## src/rtl/gpu_cmd_arbiter.sv

```systemverilog
// Round-robin arbiter that shares one APB command slave between two valid/ready
// command streams, locking the grant for a whole packet (up to the end opcode).
module gpu_cmd_arbiter #(
  parameter logic [31:0] CMD_ADDR     = 32'h0000_0000,
  parameter logic [3:0]  PKT_END_OP   = 4'h4,
  parameter int unsigned HOLD_TIMEOUT = 255
) (
  input  logic        clk,
  input  logic        rst,
  input  logic        req0_valid,
  input  logic [31:0] req0_data,
  output logic        req0_ready,
  input  logic        req1_valid,
  input  logic [31:0] req1_data,
  output logic        req1_ready,
  input  logic        gpu_busy,
  output logic [31:0] pAddr_o,
  output logic [31:0] pDataWrite_o,
  output logic        pSel_o,
  output logic        pEnable_o,
  output logic        pWrite_o,
  output logic [1:0]  grant_o,
  output logic        abort_o
);

  // state  | meaning
  // IDLE   | no owner, arbitrate between valid requesters
  // SETUP  | APB setup phase for the latched word
  // ACCESS | APB access phase; packet ends here on the end opcode
  // HOLD   | owner keeps grant, waiting for its next word or the timeout
  typedef enum logic [1:0] {IDLE, SETUP, ACCESS, HOLD} state_t;

  localparam logic [15:0] TO_LOAD = 16'(HOLD_TIMEOUT - 1);

  state_t      state, state_nxt;
  logic        owner;
  logic        last_owner;
  logic [31:0] word_q;
  logic [31:0] addr_q;
  logic [15:0] cnt;
  logic        cand;
  logic        cand_vld;
  logic        owner_vld;
  logic        accept;
  logic        accept_idx;
  logic        timeout;
  logic        pkt_end;

  assign cand_vld  = req0_valid | req1_valid;
  // On a tie the requester that did not own the previous packet wins.
  assign cand      = req0_valid ? (req1_valid & ~last_owner) : 1'b1;
  assign owner_vld = owner ? req1_valid : req0_valid;
  assign pkt_end   = (word_q[31:28] == PKT_END_OP);

  always_comb begin
    state_nxt  = state;
    accept     = 1'b0;
    accept_idx = owner;
    timeout    = 1'b0;
    case (state)
      IDLE: begin
        if (cand_vld && !gpu_busy && !rst) begin
          accept     = 1'b1;
          accept_idx = cand;
          state_nxt  = SETUP;
        end
      end
      SETUP:  state_nxt = ACCESS;
      ACCESS: state_nxt = pkt_end ? IDLE : HOLD;
      HOLD: begin
        if (owner_vld && !gpu_busy && !rst) begin
          accept    = 1'b1;
          state_nxt = SETUP;
        end else if (cnt == 16'd0) begin
          timeout   = 1'b1;
          state_nxt = IDLE;
        end
      end
      default: state_nxt = IDLE;
    endcase
  end

  assign req0_ready   = accept & ~accept_idx;
  assign req1_ready   = accept & accept_idx;
  assign pSel_o       = (state == SETUP) || (state == ACCESS);
  assign pEnable_o    = (state == ACCESS);
  assign pWrite_o     = pSel_o;
  assign pAddr_o      = addr_q;
  assign pDataWrite_o = word_q;

  always_ff @(posedge clk or posedge rst) begin
    if (rst) begin
      state      <= IDLE;
      owner      <= 1'b0;
      last_owner <= 1'b1;
      word_q     <= 32'd0;
      addr_q     <= 32'd0;
      cnt        <= 16'd0;
      grant_o    <= 2'b00;
      abort_o    <= 1'b0;
    end else begin
      state   <= state_nxt;
      abort_o <= timeout;
      if (accept) begin
        word_q  <= accept_idx ? req1_data : req0_data;
        addr_q  <= CMD_ADDR;
        owner   <= accept_idx;
        grant_o <= accept_idx ? 2'b10 : 2'b01;
      end
      if (state == ACCESS) begin
        if (pkt_end) begin
          last_owner <= owner;
          grant_o    <= 2'b00;
        end else begin
          cnt <= TO_LOAD;
        end
      end
      if (state == HOLD && !accept) begin
        if (timeout) begin
          last_owner <= owner;
          grant_o    <= 2'b00;
        end else begin
          cnt <= cnt - 16'd1;
        end
      end
    end
  end

endmodule
```

## config.mk

```make
export PLATFORM = asap7
export DESIGN_NAME = gpu_cmd_arbiter
export DESIGN_NICKNAME = d
export VERILOG_FILES = /design/src/rtl/gpu_cmd_arbiter.sv
export SDC_FILE = /design/constraint.sdc
export NUM_CORES = 1
export LEC_CHECK = 0
export ABC_AREA = 1
export BUFFER_PORTS_ARGS = -buffer_cell BUFx4_ASAP7_75t_R
export CAP_MARGIN = 5
export CORE_UTILIZATION = 45
export CORNER = TC
export DETAILED_ROUTE_END_ITERATION = 10
export PLACE_DENSITY = 0.7
export SYNTH_ARGS = -nofsm -noshare
export SYNTH_HDL_FRONTEND = slang
export SYNTH_SLANG_ARGS = --single-unit
```

## constraint.sdc

```tcl
# times in ps, capacitances in fF
create_clock -name clk -period 280 [get_ports clk]
set_input_delay 28 -clock clk [delete_from_list [all_inputs] [get_ports clk]]
set_output_delay 28 -clock clk [all_outputs]
set_load 5 [all_outputs]
```

; ---- After elaboration in Yosys (flattened, before gate mapping)
; Cells that the tools add are included.
[totals]
reg_bits = 55
inputBits = 69
output_inout_bits = 72
wordCells = 62
[op_classes]
addsub = 1
eq_ne = 6
mux = 30
bitwise = 6
n_reduce_logical = 12
[op_table]
columns = op, n
row1 = $mux W16, 4
row2 = $mux W32, 1
row3 = $mux W2, 10
row4 = $logic_not A16 Y1, 1
row5 = $sub A16 B1 Y16 const B, 1
row6 = $mux W1, 13
row7 = $pmux W2 S4, 1
row8 = $logic_and A1 B1 Y1, 5
row9 = $eq A2 B2 Y1 const B, 2
row10 = $eq A4 B3 Y1 const B, 1
row11 = $and A1 B1 Y1, 3
row12 = $logic_not A1 Y1, 3
row13 = $ne A3 B3 Y1 const B, 1
row14 = $eq A2 B1 Y1 const B, 1
row15 = $logic_not A2 Y1, 1
row16 = $ne A2 B2 Y1 const B, 1
row17 = $not A1 Y1, 2
row18 = $pmux W1 S2, 1
row19 = $reduce_and A2 Y1, 1
row20 = $logic_or A1 B1 Y1, 1
row21 = $or A1 B1 Y1, 1

; ---- Depth between registers and ports, before layout
; Gate-level depths: netlist (run 1).
[logic_depth]
depth_word = 11
depth_mapped = 10
ltp_nobuf = 9

; ---- Least setup slack after synthesis (run 1)
; No wires, ideal clock.
[synth_path]
path_kind = register to register
startpoint = register state[0]
endpoint = register cnt[14]
setup_time_ps = 27.6
arrival_ps = 247.0
required_ps = 252.4
setup_slack_ps = 5.4
path_stages_with_launch = 8
path_buffers = 0
period_less_slack_ps = 274.6
cell_sequence = DFFASRHQNx1 -> INVx1 -> NOR2x1 -> NAND2x2 -> OAI21x1 -> INVx3 -> NAND2x1 -> OAI21x1
[synth_via]
word_cells_on_any_way = 10
cone_classes = eq/ne: 2 / mux: 5 / reduce/logical: 3
[synth_lines]
columns = element, line
row1 = "start, declared", 35  ; state_t state, state_nxt;
row2 = "start signal, assigned", 102  ; state <= state_nxt;
row3 = $eq A2 B2 Y1 (*), --
row4 = net pEnable_o, 20  ; output logic pEnable_o,
row5 = $mux W16 (*), 110  ; if (state == ACCESS) begin
row6 = $mux W16, 119  ; if (timeout) begin
row7 = $mux W16 (*), 118  ; if (state == HOLD && !accept) begin
row8 = "end signal, assigned", 123  ; cnt <= cnt - 16'd1;
row9 = "end, declared", 40  ; logic [15:0] cnt;
; Mark *: on every way through the listed nets, which the timed path passes. The rest lies on a longest branch.
; A chain may end at the register's enable or synchronous reset.

; ---- Worst setup path after layout (run 1)
[layout_path]
startpoint = register owner
endpoint = output port req1_ready
[layout_via]
elab_chain_cells = 6
word_cells_on_any_way = 8
cone_classes = mux: 5 / bitwise: 1 / reduce/logical: 2
[layout_lines]
columns = element, line
row1 = "start, declared", 36  ; logic owner;
row2 = "start signal, assigned", 107  ; owner <= accept_idx;
row3 = $mux W1, 52  ; assign owner_vld = owner ? req1_valid : req0_valid;
row4 = $logic_and A1 B1 Y1 (2 in a row), 71  ; if (owner_vld && !gpu_busy && !rst) begin
row5 = $mux W1, 71
row6 = $pmux W1 S2, 60  ; case (state)
row7 = $and A1 B1 Y1 (*), 84  ; assign req1_ready = accept & accept_idx;
row8 = "end, declared", 15  ; output logic req1_ready,
; Every way passes the cells marked *; elsewhere a longest branch is shown, timed or not.

==> metrics.yaml, run 1 <==
sta:
  clock-skew-final_ps: 5.00
  final-setup-viol-count: 34
  slew_headroom_pct: 62.5
  hold_slack_ps: 5.01
  tightestPinTransition_ps: 120
  fin_crit_ps: 304
  fmax_ghz: 3.29
  slew_violations: 0
  rsz0062_at_grt: "true"
  finalHoldViolations: 0
  finalSetupTns_ps: -280
  fin_crit_sh_pct: 109
  setup_ws_ps: -24.2
route:
  drt_iter0_markers: 69
  m2Wirelength_um: 417
  m3_length_um: 618
  post-route-drc-count: 0
  wl_m4_um: 136
  wl_um: 1260
  drtPass1Iterations: 4
  vias: 4564
  wl_per_cell_um: 1.56
  viasPerCell: 5.67
  ant_nets: 0
clock_network:
  cts_sinks: 55
  clk_pin_slew_ps: 30
  cts_root_buf: "BUFx4"
  clockBufferDepth: 2
  cts_tree: "built"
  ctsHtreeMaxLevel: 2
  cts_made_buffers: 5
  insertion_delay_ps: 61
floorplan:
  die_w_um: 13.6
  dieArea_um2: 185
  start_util_pct: 46.3
  io_pins: 141
  num_rows: 42
  dieHeight_um: 13.6
  core-area_um2: 131
global_routing:
  grt_pass1_wl_um: 2040
  grt_use_total_pct: 8.49
  grt_max_degree: 33
  grt_overflow: 0
  grt_pass1_vias: 4585
place:
  gp_congestion: 0.559
  place_ws_ps: 5.37
  port_buffers: 108
  place_area_um2: 76.9
  dp_hpwl_um: 991
pwr:
  combPwrFrac_pct: 69.6
  p_sw_mw: 0.762
  leakagePower_nw: 70.0
  sequentialPowerShare_pct: 22.3
  p_int_mw: 0.836
  p_per_area_nw_per_um2: 19000
  peakVddDrop_v: 0.00606
  pwr-share-clk_pct: 8.2
  swShare_pct: 47.7
synth:
  yosys_warnings: 1
  netlist-cell-type-count: 30
  syn_area_um2: 60.7
  yosys.area.top_type_share_pct: 34.3
  synth-main-ff-cell: "DFFASRHQNx1"
  syn_area_per_cell_um2: 0.118
  ys_seq_elements: 55
  syn-instance-count: 513
  ys_seq_area_share_pct: 34.3
  synthTopCellsByCount: "INVx1, AOI21x1, NAND2x1, DFFASRHQNx1, NOR2x1"
  async_flop_share_pct: 100
  synth_area_leader_cell: "DFFASRHQNx1"
  synthTopCellsByArea: "DFFASRHQNx1, AOI21x1, NAND2x1, OAI21x1, INVx1"
  synth.most_common_cell: "INVx1"
final_layout:
  nets: 789
  num_antenna_cells: 0
  post-route-util_pct: 64.1
  postLayoutCellArea_um2: 83.9
  syn_to_final_growth_pct: 38.3
  drive_above_1_share_pct: 33.3
  filler_cell_count: 715
worst_setup_path:
  end_kind: "output pin"
  crit_fanout: 3
  crit_arrival_ps: 276
  critPathRequiredTime_ps: 252
  start_kind: "flop"
  crit_type: "reg -> out"
run_status:
  outcome: "complete, but fails checks"
  violations: "negative setup slack"
run:
  maxCapViolCount: 0
min_path:
  holdCritPathClass: "in -> reg"
## timing repair
item / in CTS / in global routing
gates resized for setup: 8 / 68
hold buffers: 0 / 1
setup endpoints to repair: 2 / 41
setup buffers: 9 / 13
pin swaps: 7 / 10
endpoints found under the hold margin: 0 / 1
gates cloned: 0 / 7
## worst paths after layout
| path | cells after the start | endpoint | slack (ps) | from |
|---|---|---|---|---|
| min | 5 | pDataWrite_o[27] | 5 | req1_data[27] |
| max in group asynchronous | 4 | pDataWrite_o[10] | 173 | rst |
| min in group asynchronous | 3 | cnt[3] | 17 | rst |
| max reg2reg | 11 | pDataWrite_o[15] | -14 | owner |
| min reg2reg | 3 | pDataWrite_o[21] | 70 | pDataWrite_o[21] |
| max | 8 | req1_ready | -24 | owner |
## power by group through the flow
stage	sequential (mW)	combinational (mW)	clock, mW
after floorplan	0.367	0.733	0
after global placement	0.365	0.959	0
after detailed placement	0.366	0.966	0
after CTS	0.357	0.995	0.132
after global routing	0.360	1.16	0.140
final	0.356	1.11	0.131
## critical path, cell delays in order, from the launching register on
cell	delay, ps
DFFASRHQNx1	79
INVx3	18
NAND2x2	11
AND3x4	28
NAND2x2	14
NAND2x2	16
NAND2x2	17
INVx2	9
BUFx6f	19
## final cells by class
type	instances	area [um^2]	share of cell area, %
Tie cell	87	3.81	4.53
Timing Repair Buffer	166	18.3	21.9
Inverter	126	5.85	6.97
Multi-Input combinational cell	277	31.4	37.4
Timing Repair inverter	2	0.292	0.347
Clock buffer	8	0.933	1.11
Sequential cell	55	20.8	24.8
Tap cell	84	2.45	2.92
## cells in the final DEF, fill, tap and decap left out, drive strengths merged, types with 5 or more instances in the layout
master	n
BUF	174
INV	128
NAND2	73
AOI21	69
DFFASRHQN	55
TIEHI	55
NOR2	49
OAI21	45
TIELO	32
AO21	8
AND2	6
NAND3	5
## logic make-up after synthesis
group,after synthesis,share of synthesized area (%)
buffers and inverters,179,16.5
AND/OR/NAND/NOR,143,22.7
AO/OA/AOI/OAI,128,24.6
flip-flops,55,34.3
XOR/XNOR,6,1.59
other,2,0.144
## routing by layer
layer	vias to the layer above	GRT usage (%)	share of wire, %
M6	0	0	0
M4	94	4.05	11
M5	0	3.31	6.5
M1	1836	-	-
M7	-	0	0
M2	2385	17.6	33
M3	249	16.9	49
## per-stage QoR
step / power (mW) / instances
floorplan: 1.10 / 598
global placement: 1.32 / 767
detailed placement: 1.33 / 767
CTS: 1.48 / 784
global route: 1.66 / 805
finish: 1.60 / 805
## state kept, by name, indices dropped and copies added, names as in the netlist
name / flops
grant_o: 2
abort_o: 1
pDataWrite_o: 32
owner: 1
last_owner: 1
state: 2
cnt: 16
Power figures use the tool's default switching activity.
==> inputs of run 2 (changes only) <==
==> constraint.sdc (replaced) <==
# times in ps, capacitances in fF
create_clock -name clk -period 280 [get_ports clk]
set_input_delay 56 -clock clk [delete_from_list [all_inputs] [get_ports clk]]
set_output_delay 56 -clock clk [all_outputs]
set_load 5 [all_outputs]
==> metrics.yaml, run 2 (same netlist as run 1, synthesis figures left out) <==
run_status:
  outcome: "complete, but fails checks"
  violations: "negative setup slack"
route:
  ant_nets: 0
  m2Wirelength_um: 434
  vias: 4591
  wl_um: 1260
  post-route-drc-count: 0
  m3_length_um: 621
  wl_m4_um: 134
  wl_per_cell_um: 1.56
  viasPerCell: 5.70
  drtPass1Iterations: 2
  drt_iter0_markers: 49
worst_setup_path:
  crit_type: "reg -> out"
  crit_arrival_ps: 277
  ff2ff_setup_slack_ps: 3
  critPathRequiredTime_ps: 224
  end_kind: "output pin"
  r2r-start: "owner"
  worstReg2RegEnd: "cnt[8]"
  crit_fanout: 3
  start_kind: "flop"
  worst-r2r-cell-count: 8
sta:
  rsz0062_at_grt: "true"
  setup_ws_ps: -52.7
  finalHoldViolations: 0
  slew_headroom_pct: 62.1
  tightestPinTransition_ps: 121
  slew_violations: 0
  fin_crit_ps: 333
  fin_crit_sh_pct: 119
  finalSetupTns_ps: -103
  final-setup-viol-count: 3
  clock-skew-final_ps: 4.46
  fmax_ghz: 3.01
final_layout:
  nets: 790
  fin_cells: 806
  largest_register_ffs: 32
  filler_cell_count: 740
  layout_commonest_cell: "INVx1"
  layout_common_cells: "INVx1, BUFx4, AOI21x1"
  syn_to_final_growth_pct: 34.7
  drive_above_1_share_pct: 29.6
  num_antenna_cells: 0
floorplan:
  dieArea_um2: 185
  io_pins: 141
  core-area_um2: 131
  dieHeight_um: 13.6
  die_w_um: 13.6
  num_rows: 42
  start_util_pct: 46.3
place:
  dp_cells: 785
  place_ws_ps: -24.1
  gp_congestion: 0.544
  dp_hpwl_um: 1010
  port_buffers: 108
clock_network:
  cts_sinks: 55
  cts_made_buffers: 5
  insertion_delay_ps: 60
  cts_tree: "built"
  ctsHtreeMaxLevel: 2
  clockBufferDepth: 2
  cts_hold_buf: 0
  clk_pin_slew_ps: 31
  cts_root_buf: "BUFx4"
pwr:
  finalPower_mw: 1.55
  p_per_area_nw_per_um2: 18900
  peakVddDrop_v: 0.00602
  leakagePower_nw: 65.8
global_routing:
  grt_use_total_pct: 8.44
  grt_pass1_wl_um: 2030
  grt_overflow: 0
  grt_max_degree: 33
  grt_pass1_vias: 4579
min_path:
  holdCritPathClass: "in -> async"
run:
  maxCapViolCount: 0
## run 2: metrics by stage
step	hold WS [ps]	instance area, um^2	util, %
finish	25.0	81.8	62.4
floorplan	62.2	64.5	-
global placement	71.9	78.4	59.9
detailed placement	71.7	78.4	59.9
CTS	25.4	80.4	61.4
global route	25.9	81.8	62.4
## run 2: metal layers
layer  track usage [%]  up-vias  share of wire [%]
M1                   -     1838                  -
M2                17.5     2404                 34
M3                17.1      273                 49
M4                3.98       76                 11
M5                2.74        0                5.3
M6                   0        0                  0
M7                   0        -                  0
## run 2: where the power goes
part	switching (mW)	total (mW)	internal [mW]
clock network	0.0742	0.135	0.0610
registers	0.0358	0.355	0.319
logic	0.624	1.06	0.433
total	0.734	1.55	0.813
## run 2: final cells by class
type / instances / area (um^2) / share of cell area (%)
multi-input combinational: 277 / 30.0 / 36.7
clock buffer: 7 / 0.889 / 1.09
clock inverter: 1 / 0.0729 / 0.0892
timing repair buffer: 169 / 17.9 / 21.9
inverter: 126 / 5.76 / 7.04
tie: 87 / 3.81 / 4.65
tap: 84 / 2.45 / 3.00
sequential: 55 / 20.8 / 25.5
## run 2: critical path, cell delays in order (launching register included)
cell and delay (ps):
DFFASRHQNx1 79, NAND2x1 26, AND3x4 32, NAND2x2 11
NAND2x2 16, NAND2x1 14, INVx1 15, BUFx6f 21
## run 2: worst max-delay path by stage
stage / endpoint / cells after the start / startpoint / slack (ps)
final: req1_ready / 7 / owner / -53
after global routing: req1_ready / 8 / owner / -63
after CTS: req1_ready / 8 / owner / -53
after detailed placement: pDataWrite_o[22] / 9 / rst / -24
after global placement: pDataWrite_o[9] / 9 / rst / -20
after floorplan: cnt[14] / 7 / state[0] / 5
## run 2: timing repair
item	4_1_cts	5_1_grt
gates cloned	0	3
endpoints found under the setup margin	5	30
pin swaps	6	4
resized for setup	9	22
setup buffers	8	3
hold endpoints to repair	0	0
==> inputs of run 3 (changes only) <==
--- a/config.mk
+++ b/config.mk
@@ -5,13 +5,13 @@
 export SDC_FILE = /design/constraint.sdc
 export NUM_CORES = 1
 export LEC_CHECK = 0
-export ABC_AREA = 1
 export BUFFER_PORTS_ARGS = -buffer_cell BUFx4_ASAP7_75t_R
 export CAP_MARGIN = 5
 export CORE_UTILIZATION = 45
 export CORNER = TC
+export CTS_CLUSTER_SIZE = 24
 export DETAILED_ROUTE_END_ITERATION = 10
-export PLACE_DENSITY = 0.7
+export PLACE_DENSITY = 0.74
 export SYNTH_ARGS = -nofsm -noshare
 export SYNTH_HDL_FRONTEND = slang
 export SYNTH_SLANG_ARGS = --single-unit
==> metrics.yaml, run 3 <==
run_status:
  outcome: "complete, but fails checks"
  violations: "negative setup slack"
route:
  wl_per_cell_um: 1.84
  post-route-drc-count: 0
  drtPass1Iterations: 4
  viasPerCell: 6.25
  wl_um: 1100
  ant_nets: 0
  drt_iter0_markers: 110
  vias: 3731
worst_setup_path:
  path_buf_inv: 1
  critPathRequiredTime_ps: 224
  crit_arrival_ps: 276
  worst-r2r-cell-count: 7
  crit_fanout: 3
  worst_path_max_delay_cell: "DFFASRHQNx1"
  end_kind: "output pin"
  cp_top_family: "flip-flops"
  path_cells: "AND2x2 > AO21x2 > AND2x4 > AO32x1 > BUFx6f"
  start_kind: "flop"
  path_depth: 5
  crit_type: "reg -> out"
  cpPeakStageDelay_ps: 79
pwr:
  swShare_pct: 42.0
  p_per_area_nw_per_um2: 20700
  p_int_mw: 0.783
  peakVddDrop_v: 0.00884
  pwr-share-clk_pct: 8.9
  sequentialPowerShare_pct: 30.2
  combPwrFrac_pct: 60.9
  leakagePower_nw: 51.1
  finalPower_mw: 1.35
  p_sw_mw: 0.567
sta:
  tightestPinTransition_ps: 105
  fmax_ghz: 3.02
  setup_ws_ps: -51.7
  finalHoldViolations: 0
  final-setup-viol-count: 47
  fin_crit_ps: 332
  fin_crit_sh_pct: 118
  slew_violations: 0
  rsz0062_at_grt: "true"
  finalSetupTns_ps: -421
  slew_headroom_pct: 67.2
  clock-skew-final_ps: 6.75
final_layout:
  syn_to_final_growth_pct: 44.5
  drive_above_1_share_pct: 40.2
  num_antenna_cells: 0
  layout_commonest_cell: "BUFx4"
  filler_cell_count: 534
  nets: 593
  layout_common_cells: "BUFx4, DFFASRHQNx1, TIEHIx1"
  largest_register_ffs: 32
  final-seq-area_um2: 20.8
  multi_input_area_um2: 18.8
synth:
  synth_comb_area_leader: "compound AO/OA/AOI/OAI gates"
  syn_area_um2: 45.2
  async_flop_share_pct: 100
  yosys.area.top_type_share_pct: 46.1
  ys_seq_area_share_pct: 46.1
  synth.most_common_cell: "DFFASRHQNx1"
  syn_area_per_cell_um2: 0.140
  synth-xor-area-share_pct: 1.06
  synth_area_leader_cell: "DFFASRHQNx1"
  synth-simple-area-share_pct: 19.3
  synthAdderAreaFrac_pct: 0
  netlist-cell-type-count: 38
  yosys_warnings: 1
  synth-main-ff-cell: "DFFASRHQNx1"
  ys_seq_elements: 55
  synthTopCellsByCount: "DFFASRHQNx1, INVx1, BUFx2, NOR2x1, AO221x1"
  synthTopCellsByArea: "DFFASRHQNx1, AO221x1, NOR2x1, BUFx2, INVx1"
  syn-instance-count: 322
  synth_compound_area_share_pct: 20.5
min_path:
  min_path_cells: 2
  holdCritPathClass: "in -> reg"
global_routing:
  grt_pass1_wl_um: 1750
  grt_pass1_vias: 3545
  grt_use_total_pct: 9.09
  grt_overflow: 0
  grt_max_degree: 34
floorplan:
  core-area_um2: 97.1
  dieHeight_um: 12.0
  dieArea_um2: 145
  num_rows: 36
  start_util_pct: 46.6
  io_pins: 141
  die_w_um: 12.0
place:
  dp_hpwl_um: 852
  port_buffers: 108
  gp_congestion: 0.573
clock_network:
  cts_tree: "built"
  cts_made_buffers: 5
  ctsHtreeMaxLevel: 2
  clockBufferDepth: 2
  cts_sinks: 55
  clk_pin_slew_ps: 55
  insertion_delay_ps: 61
  cts_root_buf: "BUFx2"
run:
  maxCapViolCount: 0
==> run 3: cell types whose count changed after synthesis, moves of 7 or more <==
cell     before  now
NOR2x1       46   39
OAI21x1      45    4
NAND2x2       8    0
AO221x1       0   32
OA21x2        0    7
AOI21x1      69    4
INVx1       119   51
NAND2x1      65   11
OA211x2       0    7
==> run 3: worst paths after layout <==
| check | start | to | slack, ps |
|---|---|---|---|
| setup / recovery | owner | req0_ready | -52 |
| hold / removal | req0_data[13] | pDataWrite_o[13] | 15 |
| setup reg to reg | owner | cnt[1] | -15 |
| hold reg to reg | cnt[15] | cnt[15] | 61 |
| max in group asynchronous | rst | pDataWrite_o[31] | 180 |
| min in group asynchronous | rst | abort_o | 16 |
==> run 3: logic make-up (layout without fill, tap and decap cells) <==
logic type,count (synthesis),count (layout)
other,2,87
and+or+nand+nor,91,91
AOI/OAI and AO/OA,72,72
buffers and inverters,99,217
xor gates and xnor gates,3,3
DFF,55,55
==> run 3: final cells by class <==
| type | instances | area share (%) |
|---|---|---|
| tie cells | 87 | 5.82 |
| well taps | 72 | 3.21 |
| inverters | 51 | 3.48 |
| clock buffers | 6 | 0.870 |
| clock inverters | 2 | 0.669 |
| multi-input cells | 166 | 28.8 |
| repair buffers | 158 | 25.2 |
| flip-flops and latches | 55 | 31.9 |
==> run 3: metal layers <==
metal	routed length [um]	global-route usage [%]
M2	380	19.6
M3	513	17.9
M4	121	3.15
M5	84	4.04
M6	0	0
M7	0	0
==> run 3: repair_timing <==
action                                  in CTS  in global routing
hold buffers                                 0                  0
endpoints found under the hold margin        0                  0
endpoints found under the setup margin       6                 46
resized for setup                           15                  7
setup buffers                                5                  8
pin swaps                                    6                  7
gates cloned                                 0                  2
==> run 3: worst reg2reg max path, stage by stage (launching register included) <==
cell         delay (ps)
DFFASRHQNx1          79
AND2x2               29
AO21x2               28
BUFx3                23
AO221x2              48
BUFx6f               27
OA211x2              33
AOI21x1              13
==> run 3: power by group through the flow <==
stage / combinational [mW] / clock, mW / sequential [mW]
6_report: 0.822 / 0.120 / 0.408
5_1_grt: 0.854 / 0.127 / 0.414
2_1_floorplan: 0.516 / 0 / 0.411
3_5_place_dp: 0.761 / 0 / 0.416
3_3_place_gp: 0.754 / 0 / 0.415
4_1_cts: 0.801 / 0.122 / 0.408
==> run 3: per-stage QoR <==
stage	area, um^2	hold WS, ps	std cells	utilization [%]	setup slack, ps
after global placement	62.3	61.5	575	64.2	-2.73
after CTS	64.3	13.6	588	66.2	-54.9
after global routing	65.3	10.8	597	67.3	-56.9
after detailed placement	62.3	63.1	575	64.2	-5.01
after floorplan	49.2	58.3	407	-	-0.491
final	65.3	14.5	597	67.3	-51.7
